<file path="src/rtl/traffic_pkg.sv">
// Shared encodings and timing defaults for the pedestrian/emergency scheduler.
package traffic_pkg;

  typedef enum logic [1:0] {S_IDLE, S_CLEAR, S_WALK, S_EMERG} state_t;
  typedef enum logic [1:0] {T_NONE, T_WALK, T_EMERG} target_t;

  localparam int WALK_T_DEF    = 10;
  localparam int CLEAR_T_DEF   = 3;
  localparam int EMERG_MAX_DEF = 40;
  localparam int CNT_W         = 6;

  function automatic logic [1:0] onehot_to_idx(input logic [3:0] oh);
    logic [1:0] idx;
    idx = '0;
    for (int i = 0; i < 4; i++) begin
      if (oh[i]) idx = 2'(i);
    end
    return idx;
  endfunction

  function automatic logic [3:0] lowest_bit(input logic [3:0] v);
    return v & (~v + 4'd1);
  endfunction

endpackage

</file>
<file path="src/rtl/rr_pick4.sv">
// Round-robin pick of one request out of four, searching upward from ptr.
module rr_pick4 (
  input  logic [3:0] req,
  input  logic [1:0] ptr,
  output logic [3:0] onehot,
  output logic       valid
);

  logic [1:0] idx;

  // Scan from farthest to nearest so the bit closest to ptr is written last.
  always_comb begin
    onehot = '0;
    idx    = '0;
    for (int i = 3; i >= 0; i--) begin
      idx = ptr + 2'(i);
      if (req[idx]) onehot = 4'b0001 << idx;
    end
  end

  assign valid = |req;

endmodule

</file>
<file path="src/rtl/ped_emerg_scheduler.sv">
// Pedestrian walk / emergency pre-emption scheduler with all-red clearance.
// state | meaning: IDLE no hold | CLEAR all-red countdown | WALK one walk lit | EMERG one emergency green
module ped_emerg_scheduler
  import traffic_pkg::*;
#(
  parameter int WALK_T    = WALK_T_DEF,
  parameter int CLEAR_T   = CLEAR_T_DEF,
  parameter int EMERG_MAX = EMERG_MAX_DEF
) (
  input  logic       clk,
  input  logic       rst_n,
  input  logic [3:0] ped_req,
  input  logic [3:0] emerg_req,
  output logic       hold_traffic,
  output logic [3:0] walk,
  output logic [3:0] emerg_grant,
  output logic [3:0] pending,
  output logic       busy
);

  localparam logic [CNT_W-1:0] CLEAR_LD = CNT_W'(CLEAR_T);
  localparam logic [CNT_W-1:0] WALK_LD  = CNT_W'(WALK_T);
  localparam logic [CNT_W-1:0] EMERG_LD = CNT_W'(EMERG_MAX);

  state_t           state, state_n;
  target_t          target, target_n;
  logic [CNT_W-1:0] cnt, cnt_n;
  logic [1:0]       rr_ptr, rr_ptr_n;
  logic [3:0]       mask, mask_n;
  logic [3:0]       pending_n, walk_n, grant_n;
  logic [3:0]       emerg_live, pick_onehot;
  logic             pick_valid, last;

  rr_pick4 u_pick (
    .req    (pending),
    .ptr    (rr_ptr),
    .onehot (pick_onehot),
    .valid  (pick_valid)
  );

  assign emerg_live = emerg_req & ~mask;
  assign last       = (cnt == CNT_W'(1));

  always_ff @(posedge clk or negedge rst_n) begin
    if (!rst_n) begin
      state        <= S_IDLE;
      target       <= T_NONE;
      cnt          <= '0;
      rr_ptr       <= '0;
      mask         <= '0;
      pending      <= '0;
      walk         <= '0;
      emerg_grant  <= '0;
      hold_traffic <= 1'b0;
      busy         <= 1'b0;
    end else begin
      state        <= state_n;
      target       <= target_n;
      cnt          <= cnt_n;
      rr_ptr       <= rr_ptr_n;
      mask         <= mask_n;
      pending      <= pending_n;
      walk         <= walk_n;
      emerg_grant  <= grant_n;
      hold_traffic <= (state_n != S_IDLE);
      busy         <= (state_n != S_IDLE);
    end
  end

  always_comb begin
    state_n   = state;
    target_n  = target;
    cnt_n     = cnt;
    rr_ptr_n  = rr_ptr;
    mask_n    = mask & emerg_req;
    pending_n = pending | ped_req;
    walk_n    = walk;
    grant_n   = emerg_grant;
    case (state)
      S_IDLE: begin
        if (|emerg_live) begin
          state_n  = S_CLEAR;
          target_n = T_EMERG;
          cnt_n    = CLEAR_LD;
        end else if (|pending) begin
          state_n  = S_CLEAR;
          target_n = T_WALK;
          cnt_n    = CLEAR_LD;
        end
      end
      S_CLEAR: begin
        if (|emerg_live) target_n = T_EMERG;
        if (last) begin
          // A target whose requests vanished during clearance falls back to IDLE.
          if (target_n == T_EMERG && (|emerg_live)) begin
            state_n = S_EMERG;
            grant_n = lowest_bit(emerg_live);
            cnt_n   = EMERG_LD;
          end else if (target_n == T_WALK && pick_valid) begin
            state_n   = S_WALK;
            walk_n    = pick_onehot;
            cnt_n     = WALK_LD;
            rr_ptr_n  = onehot_to_idx(pick_onehot) + 2'd1;
            pending_n = pending_n & ~pick_onehot;
          end else begin
            state_n = S_IDLE;
          end
          if (state_n != S_CLEAR) target_n = T_NONE;
        end else begin
          cnt_n = cnt - CNT_W'(1);
        end
      end
      S_WALK: begin
        if ((|emerg_live) || last) begin
          state_n  = S_CLEAR;
          walk_n   = '0;
          cnt_n    = CLEAR_LD;
          if (|emerg_live)  target_n = T_EMERG;
          else if (|pending) target_n = T_WALK;
          else               target_n = T_NONE;
        end else begin
          cnt_n = cnt - CNT_W'(1);
        end
      end
      S_EMERG: begin
        if (!(|(emerg_req & emerg_grant)) || last) begin
          if (|(emerg_req & emerg_grant)) mask_n = mask_n | emerg_grant;
          state_n  = S_CLEAR;
          target_n = T_NONE;
          grant_n  = '0;
          cnt_n    = CLEAR_LD;
        end else begin
          cnt_n = cnt - CNT_W'(1);
        end
      end
      default: begin
        state_n  = S_IDLE;
        target_n = T_NONE;
      end
    endcase
  end

endmodule
</file>
<file path="config.mk">
export PLATFORM = asap7
export DESIGN_NAME = ped_emerg_scheduler
export DESIGN_NICKNAME = d
export VERILOG_FILES = /design/src/rtl/traffic_pkg.sv /design/src/rtl/rr_pick4.sv /design/src/rtl/ped_emerg_scheduler.sv
export SDC_FILE = /design/constraint.sdc
export NUM_CORES = 1
export LEC_CHECK = 0
export ABC_CLOCK_PERIOD_IN_PS = 524
export BUFFER_PORTS_ARGS = -buffer_cell BUFx2_ASAP7_75t_R
export CORE_MARGIN = 1
export CORE_UTILIZATION = 35
export CORNER = WC
export DETAILED_ROUTE_END_ITERATION = 8
export PLACE_DENSITY = 0.58
export SYNTH_ARGS = -nofsm -noshare
export SYNTH_HDL_FRONTEND = slang
export SYNTH_HIERARCHICAL = 1
export SYNTH_MINIMUM_KEEP_SIZE = 0
export SYNTH_SLANG_ARGS = --single-unit
</file>
<file path="constraint.sdc">
# times in ps, capacitances in fF
create_clock -name clk -period 524 [get_ports clk]
set_clock_uncertainty 20 [all_clocks]
set_input_delay 78.6 -clock clk [delete_from_list [all_inputs] [get_ports clk]]
set_output_delay 78.6 -clock clk [all_outputs]
set_load 2 [all_outputs]
</file>
After elaboration in Yosys (flattened, before gate mapping) --
Cells that the tools add are included.
Cells by class: add/sub/neg operators 6, order comparisons 4, equality and inequality tests 15, shift operators 4, mux-type cells 64, bitwise operators 11, reductions and logical operators 17
Operators by type and width (number):
- two-way mux 4 bit | 18
- two-way mux 2 bit | 24
- two-way mux 6 bit | 7
- one-hot mux 6 bit (4 select lines) | 1
- bitwise AND 4 bit | 5
- one-hot mux 2 bit (4 select lines) | 2
- one-hot mux 4 bit (2 select lines) | 2
- left shift 1 x 2 -> 4 bit, first input constant | 4
- less-than comparator 2 x 3 -> 1 bit, second input constant | 4
- inequality test 2 bit, second input constant | 6
- inverter 4 bit | 3
- OR reduction 4 bit | 3
- binary-select mux 1 bit (select 2 bit) | 4
- bitwise OR 4 bit | 2
- AND reduction 4 bit | 2
- equality test 2 bit, second input constant | 3
- equality test 6 x 1 -> 1 bit, second input constant | 1
- two-way mux 1 bit | 6
- nonzero test 2 bit | 3
- subtractor 6 x 1 -> 6 bit, second input constant | 1
- AND reduction 5 bit | 1
- adder 2 x 1 -> 2 bit, second input constant | 2
- adder 2 bit, second input constant | 2
- adder 4 x 1 -> 4 bit, second input constant | 1
- 11 further kinds | 14
Word-level totals: register bits 29, input bits 10, word-level logic and storage cells 130

Longest topological paths before layout --
Gate-level depths: netlist of the first run.
word-level depth 15, depth in mapped cells 10, depth with buffers taken out 8

Modules after synthesis --
The synthesis of the first run kept the hierarchy.
Modules (own cells, without submodules):
- ped_emerg_scheduler | times used 1, cells each 170, area each 23.853 µm², sequential area each 10.993 µm²
- rr_pick4 | times used 1, cells each 26, area each 2.522 µm², sequential area each 0.000 µm²

Least setup slack after synthesis of the first run --
Ideal clock, no wire load.
kind register -> register, start point register pending[2], end point register walk[0], setup time 35.5 ps, arrival 452.8 ps, required time 468.5 ps, path slack 15.7 ps, stages on the path, launching flop included 8, period minus slack after synthesis 508.3 ps, path through DFFASRHQNx1 > INVx1 > OR2x2 > OR3x1 > AND3x1 > AND3x1 > BUFx2 > AO22x1
RTL lines:
- from (decl) | RTL line ped_emerg_scheduler.sv:17 | output logic [3:0] pending,
- from (signal assigned) | RTL line ped_emerg_scheduler.sv:62 | pending <= pending_n;
- OR reduction 4 bit | RTL line rr_pick4.sv:21 | assign valid = |req;
- via pick_valid | RTL line ped_emerg_scheduler.sv:32 | logic pick_valid, last;
- logical AND 1 bit | RTL line ped_emerg_scheduler.sv:99 | end else if (target_n == T_WALK && pick_valid) begin
- inequality test 2 bit (no source line)
- AND reduction 5 bit (no source line)
- to (signal assigned) | RTL line ped_emerg_scheduler.sv:63 | walk <= walk_n;
- to (decl) | RTL line ped_emerg_scheduler.sv:15 | output logic [3:0] walk,
The timed path passes the listed nets, and every way through them passes these cells. The select of a mux whose other input is x is not followed. A chain may end at the register's enable or synchronous reset.

Worst setup path in the final report of the first run --
start point register mask[0], end point register cnt[5]
Between the ends: cells in the longest elaborated chain, start to end 10
Ends and longest elaborated chain:
- from (decl) | RTL line ped_emerg_scheduler.sv:29 | logic [3:0] mask, mask_n;
- from (signal assigned) | RTL line ped_emerg_scheduler.sv:61 | mask <= mask_n;
- inverter 4 bit (*) | RTL line ped_emerg_scheduler.sv:41 | assign emerg_live = emerg_req & ~mask;
- bitwise AND 4 bit (*) | RTL line ped_emerg_scheduler.sv:41
- OR reduction 4 bit (*)
- two-way mux 2 bit | RTL line ped_emerg_scheduler.sv:92 | if (|emerg_live) target_n = T_EMERG;
- two-way mux 2 bit | RTL line ped_emerg_scheduler.sv:79 | case (state)
- equality test 2 bit | RTL line ped_emerg_scheduler.sv:95 | if (target_n == T_EMERG && (|emerg_live)) begin
- logical AND 1 bit | RTL line ped_emerg_scheduler.sv:95
- two-way mux 6 bit | RTL line ped_emerg_scheduler.sv:95
- two-way mux 6 bit | RTL line ped_emerg_scheduler.sv:93 | if (last) begin
- one-hot mux 6 bit (4 select lines) | RTL line ped_emerg_scheduler.sv:79
- to (signal assigned) | RTL line ped_emerg_scheduler.sv:59 | cnt <= cnt_n;
- to (decl) | RTL line ped_emerg_scheduler.sv:27 | logic [CNT_W-1:0] cnt, cnt_n;
Every way passes the cells marked *; elsewhere a longest branch is shown, timed or not. The select of a mux whose other input is x is not followed.

==> flow_metrics.py, run 1 <==
metrics = {
    "status": {
        "outcome": "finished, final reports clean",
    },
    "sta": {
        "worst_slew_pin_slew_ps": 195,
        "hold_viol_final": 0,
        "holdWs_ps": 8.29,
        "setup_viol": 0,
        "finalMaxSlewViolations": 0,
        "fin_crit_ps": 480,
        "rsz0062_at_grt": "no",
        "final.setup.tns_ps": 0,
        "slew-limit-headroom_pct": 39.0,
        "fmax_mhz": 2090,
        "min_period_over_period_pct": 91.5,
    },
    "worst_setup_path": {
        "crit_path_end_kind": "flip-flop",
        "slowest_stage": "DFFASRHQNx1",
        "cp_top_family": "compound AO/OA/AOI/OAI gates",
        "start_kind": "flip-flop",
        "reg2reg_slack_ps": 44,
        "critPathMaxStageDelay_ps": 119,
        "cp.arrival_ps": 530,
        "crit_type": "reg -> reg",
        "worst-path-buf-inv": 1,
        "crit_path_max_fanout": 6,
        "path_cells": "AO22x2 > OR2x2 > OR3x1 > OAI21x1 > INVx3 > AND5x1 > AO221x1",
        "required_ps": 575,
    },
    "logic_synthesis": {
        "synth_warnings": 33,
        "synth.area.top_cells": "DFFASRHQNx1 (42%), AO22x1 (5.0%), INVx1 (5.0%)",
        "synth_top_area_share_pct": 41.7,
        "synthCells": 196,
        "ys_types": 34,
        "syn_avg_cell_area_um2": 0.135,
        "synth_top_cell_by_area": "DFFASRHQNx1",
        "synth_area_um2": 26.4,
        "synth-seq-cells": 29,
        "synth-seq-area-share_pct": 41.7,
    },
    "power": {
        "intPower_mw": 0.0942,
        "power.share.clock_pct": 21.7,
        "power_density_nw_per_um2": 4810,
        "power_frac_comb_pct": 40.1,
        "finalPower_mw": 0.151,
        "p_leak_nw": 329,
        "switching_power_mw": 0.0568,
        "seq_power_share_pct": 38.2,
        "ir_drop_mv": 1.13,
        "switching_share_pct": 37.5,
    },
    "finish": {
        "layout.filler_cells": 397,
        "drive_gt1_share_pct": 32.2,
        "final_util_pct": 43.5,
        "final_nets": 264,
        "area_delta_synth_final_pct": 19.4,
        "register_area_um2": 11.0,
        "final_area_um2": 31.5,
        "antenna_cells_inserted": 0,
        "multiInputGateArea_um2": 12.3,
    },
    "grt": {
        "grt_max_degree": 30,
        "track_usage_pct": 5.55,
        "grt-ovfl-total": 0,
        "grt_pass1_vias": 1775,
        "grt_first_pass_wirelength_um": 811,
    },
    "drt": {
        "firstDrtPassIters": 3,
        "first_iter_violations": 55,
        "ant_nets": 0,
        "wirelength_um": 485,
        "route.vias.total": 1970,
        "m4WireLength_um": 39,
        "viasPerCell": 6.21,
        "m2_length_um": 198,
        "wl_m3_um": 232,
        "drc": 0,
        "routedWlPerCell_um": 1.53,
    },
    "cts": {
        "cts_setup_buffers": 0,
        "cts_sinks": 29,
        "clk_path_buf_depth": 2,
        "numCtsBuffers": 5,
        "clock_latency_ps": 75,
        "cts.clk_slew.worst_paths_ps": 47,
        "postCtsResizedCells": 0,
        "cts-root-buf": "BUFx2",
        "cts_tree": "built",
        "h-tree-depth": 2,
    },
    "placement": {
        "dp_hpwl_um": 378,
        "placed_cell_area_um2": 30.5,
        "portBuffers": 23,
        "gp_congestion": 0.553,
    },
    "floorplan": {
        "die_h_um": 10.7,
        "core_um2": 72.3,
        "ioPinCount": 24,
        "rows": 31,
        "die-area_um2": 114,
        "initial_core_util_pct": 36.5,
        "die_x_um": 10.7,
    },
    "min_path": {
        "hold_class": "in -> async",
    },
    "run": {
        "drv_cap": 0,
    },
}
==> Yosys cell counts <==
cell / n
OR4x1: 2
AO21x1: 12
INVx3: 1
OAI21x1: 5
AND3x1: 7
AO22x2: 2
INVx4: 1
AO22x1: 10
OA211x2: 6
NAND2x1: 13
INVx2: 6
OR3x1: 3
OAI22x1: 2
AOI21x1: 5
AO32x1: 4
OA21x2: 9
OR4x2: 1
AO221x1: 1
AND5x1: 4
NOR2x1: 8
OR2x2: 5
TIEHIx1: 1
BUFx3: 5
OR5x1: 1
INVx1: 30
AOI22x1: 4
BUFx2: 3
AND2x2: 6
NOR2x2: 1
OA22x2: 1
DFFASRHQNx1: 29
AOI211x1: 1
AND4x1: 3
BUFx6f: 4
==> sequential cells by signal, summed over array words and instances (netlist names) <==
register,cells
busy,1
pending,4
target,2
emerg_grant,4
state,2
rr_ptr,2
walk,4
cnt,6
mask,4
==> cells in the final DEF (no fill, tap or decap) <==
cell type,netlist,routed
DFFASRHQNx1,29,29
OR4x2,1,1
AND2x2,6,6
OR4x1,2,2
AOI21x1,5,5
BUFx8,0,1
AO221x1,1,1
AO22x2,2,2
OR2x2,5,5
AND3x1,7,7
OR5x1,1,1
OAI22x1,2,2
AND4x1,3,3
AO22x1,10,10
OA22x2,1,1
TIEHIx1,1,29
INVx2,6,6
INVx4,1,2
INVx1,30,30
AO21x1,12,12
OA21x2,9,9
AO32x1,4,4
OAI21x1,5,5
NOR2x1,8,8
NAND2x1,13,13
AOI211x1,1,1
AND5x1,4,4
AOI22x1,4,4
NOR2x2,1,1
OR3x1,3,3
INVx3,1,2
OA211x2,6,6
BUFx6f,4,1
BUFx2,3,39
==> metrics by stage <==
step                      setup slack [ps]  cells
after global routing                  23.5    317
after CTS                             44.0    313
after floorplan                       15.7    224
final                                 44.4    317
after detailed placement              51.7    305
after global placement                52.3    305
==> worst paths after layout <==
kind                         startpoint   endpoint  cells past startpoint
max in group asynchronous         rst_n   state[1]                      1
setup reg to reg                mask[0]     cnt[5]                      7
hold / removal                    rst_n     cnt[4]                      1
setup / recovery                mask[0]     cnt[5]                      7
min in group clk           emerg_req[3]    mask[3]                      2
hold reg to reg               target[0]  target[0]                      1
==> area by class of cell <==
type	count	area share (%)
multi-input cells	116	39.0
flip-flops and latches	29	34.9
repair buffers	35	8.33
inverters	38	5.79
well taps	62	5.74
tie cells	29	4.03
clock buffers	6	1.71
clock inverters	2	0.509
==> per-layer routing <==
| layer | GRT usage [%] | part of all wire (%) | vias to the layer above |
|---|---|---|---|
| M5 | 1.65 | 3.1 | 0 |
| M6 | 0 | 0 | 0 |
| M2 | 13.2 | 41 | 1093 |
| M4 | 2.06 | 8.0 | 19 |
| M3 | 10.3 | 48 | 100 |
| M7 | 0 | 0 | - |
| M1 | - | - | 758 |
==> what timing repair did <==
action | CTS | global route
setup endpoints to repair | 0 | 0
hold endpoints to repair | 0 | 4
hold buffers | 0 | 4
==> logic make-up after synthesis <==
| family | synth area share, % |
|---|---|
| compound gates | 27.5 |
| simple gates | 19.1 |
| buf+inv | 11.6 |
| flops | 41.7 |
| other cells | 0.166 |
==> power groups by stage <==
stage	registers (mW)	clock network, mW	logic [mW]
4_1_cts	0.0580	0.0334	0.0602
3_5_place_dp	0.0593	0	0.0599
6_report	0.0578	0.0328	0.0608
2_1_floorplan	0.0596	0	0.0528
5_1_grt	0.0585	0.0354	0.0639
3_3_place_gp	0.0592	0	0.0602
(Power assumes the default switching activity.)
==> inputs of run 2 (changes only) <==
--- a/config.mk
+++ b/config.mk
@@ -11,6 +11,7 @@
 export CORE_UTILIZATION = 35
 export CORNER = WC
 export DETAILED_ROUTE_END_ITERATION = 8
+export MAX_ROUTING_LAYER = M5
 export PLACE_DENSITY = 0.58
 export SYNTH_ARGS = -nofsm -noshare
 export SYNTH_HDL_FRONTEND = slang
==> flow_metrics.py, run 2 (synthesis gave the netlist of run 1 again) <==
metrics = {
    "placement": {
        "portBuffers": 23,
        "dp_hpwl_um": 376,
        "gp_congestion": 0.600,
    },
    "cts": {
        "postCtsResizedCells": 0,
        "clock_latency_ps": 76,
        "cts-root-buf": "BUFx2",
        "cts_tree": "built",
        "h-tree-depth": 2,
        "cts.clk_slew.worst_paths_ps": 48,
        "clk_path_buf_depth": 2,
        "cts_sinks": 29,
        "numCtsBuffers": 5,
    },
    "floorplan": {
        "die-area_um2": 114,
        "die_x_um": 10.7,
        "die_h_um": 10.7,
        "initial_core_util_pct": 36.5,
        "rows": 31,
        "core_um2": 72.3,
        "ioPinCount": 24,
    },
    "drt": {
        "first_iter_violations": 40,
        "drc": 0,
        "wirelength_um": 484,
        "m2_length_um": 211,
        "firstDrtPassIters": 3,
        "m4WireLength_um": 27,
        "viasPerCell": 6.11,
        "route.vias.total": 1937,
        "ant_nets": 0,
        "routedWlPerCell_um": 1.53,
        "wl_m3_um": 229,
    },
    "grt": {
        "grt_first_pass_wirelength_um": 810,
        "grt-ovfl-total": 0,
        "track_usage_pct": 7.15,
        "grt_pass1_vias": 1792,
        "grt_max_degree": 30,
    },
    "sta": {
        "holdWs_ps": 8.37,
        "slew-limit-headroom_pct": 39.2,
        "rsz0062_at_grt": "no",
        "min_period_over_period_pct": 91.5,
        "finalMaxSlewViolations": 0,
        "hold_viol_final": 0,
        "fmax_mhz": 2090,
        "setup_viol": 0,
        "final.setup.tns_ps": 0,
        "worst_slew_pin_slew_ps": 195,
        "fin_crit_ps": 480,
    },
    "min_path": {
        "hold_class": "in -> async",
    },
    "run": {
        "drv_cap": 0,
    },
    "worst_setup_path": {
        "crit_path_max_fanout": 6,
        "crit_top_cell": "AO32x1",
        "required_ps": 577,
        "start_kind": "flip-flop",
        "path_cells": "NAND2x1 > OR4x2 > OA21x2 > AO32x1 > OR4x1 > AO32x1",
        "crit_type": "reg -> reg",
        "critPathMaxStageDelay_ps": 113,
        "slowest_stage": "DFFASRHQNx1",
        "cp.arrival_ps": 532,
        "crit_path_end_kind": "flip-flop",
    },
    "finish": {
        "final_nets": 264,
        "antenna_cells_inserted": 0,
        "area_delta_synth_final_pct": 19.4,
        "final_cell_mix": "BUFx2 (39), INVx1 (30), DFFASRHQNx1 (29), TIEHIx1 (29), NAND2x1 (13)",
        "final_common_cell": "BUFx2",
        "largest_register_ffs": 6,
        "top_register": "cnt",
        "drive_gt1_share_pct": 32.2,
    },
    "power": {
        "ir_drop_mv": 1.20,
        "power_density_nw_per_um2": 4810,
        "p_leak_nw": 329,
    },
    "status": {
        "outcome": "finished, final reports clean",
    },
}
-- run 2: through the flow --
| stage | instances | utilization (%) | power, mW | cell area [µm²] | setup slack (ps) |
|---|---|---|---|---|---|
| after CTS | 313 | 43.1 | 0.152 | 31.2 | 43.4 |
| final | 317 | 43.5 | 0.152 | 31.5 | 44.5 |
| after global placement | 305 | 42.2 | 0.119 | 30.5 | 52.2 |
| after global routing | 317 | 43.5 | 0.157 | 31.5 | 23.6 |
| after floorplan | 224 | - | 0.112 | 27.6 | 15.7 |
| after detailed placement | 305 | 42.2 | 0.119 | 30.5 | 52.4 |
-- run 2: what timing repair did --
action	4_1_cts	5_1_grt
hold endpoints to repair	0	4
setup buffers	0	0
hold buffers	0	4
-- run 2: worst max-delay path: cells and delay by family (launching register included) --
kind / cells / cell delay [ps]
AO/OA/AOI/OAI: 3 / 161
AND/OR/NAND/NOR: 3 / 180
flip-flops: 1 / 113
-- run 2: layout make-up --
class	count	area [µm²]
Timing Repair Buffer	35	2.62
Tap cell	62	1.81
Fill cell	394	40.8
Multi-Input combinational cell	116	12.3
Clock buffer	6	0.539
Inverter	38	1.82
Clock inverter	2	0.160
Tie cell	29	1.27
Sequential cell	29	11.0
-- run 2: metal layers --
| metal | global-route usage (%) | vias to the layer above | share of wire (%) |
|---|---|---|---|
| M7 | - | - | 0 |
| M5 | 1.76 | 0 | 3.3 |
| M3 | 10.2 | 80 | 47 |
| M1 | - | 758 | - |
| M4 | 1.62 | 21 | 5.6 |
| M2 | 13.3 | 1078 | 44 |
| M6 | - | 0 | 0 |
-- run 2: worst paths after layout --
| kind | endpoint | from | cells after the start | slack, ps |
|---|---|---|---|---|
| max in group asynchronous | emerg_grant[0] | rst_n | 1 | 425 |
| max reg2reg | cnt[4] | cnt[3] | 6 | 44 |
| max | cnt[4] | cnt[3] | 6 | 44 |
| min in group clk | mask[3] | emerg_req[3] | 2 | 15 |
| min reg2reg | target[0] | target[0] | 1 | 61 |
| min | cnt[4] | rst_n | 1 | 8 |
-- run 2: power by group --
group	leakage, nW	switching [mW]	internal (mW)
Combinational	254	0.0317	0.0290
Sequential	65.2	0.00665	0.0512
Clock	10.5	0.0187	0.0140
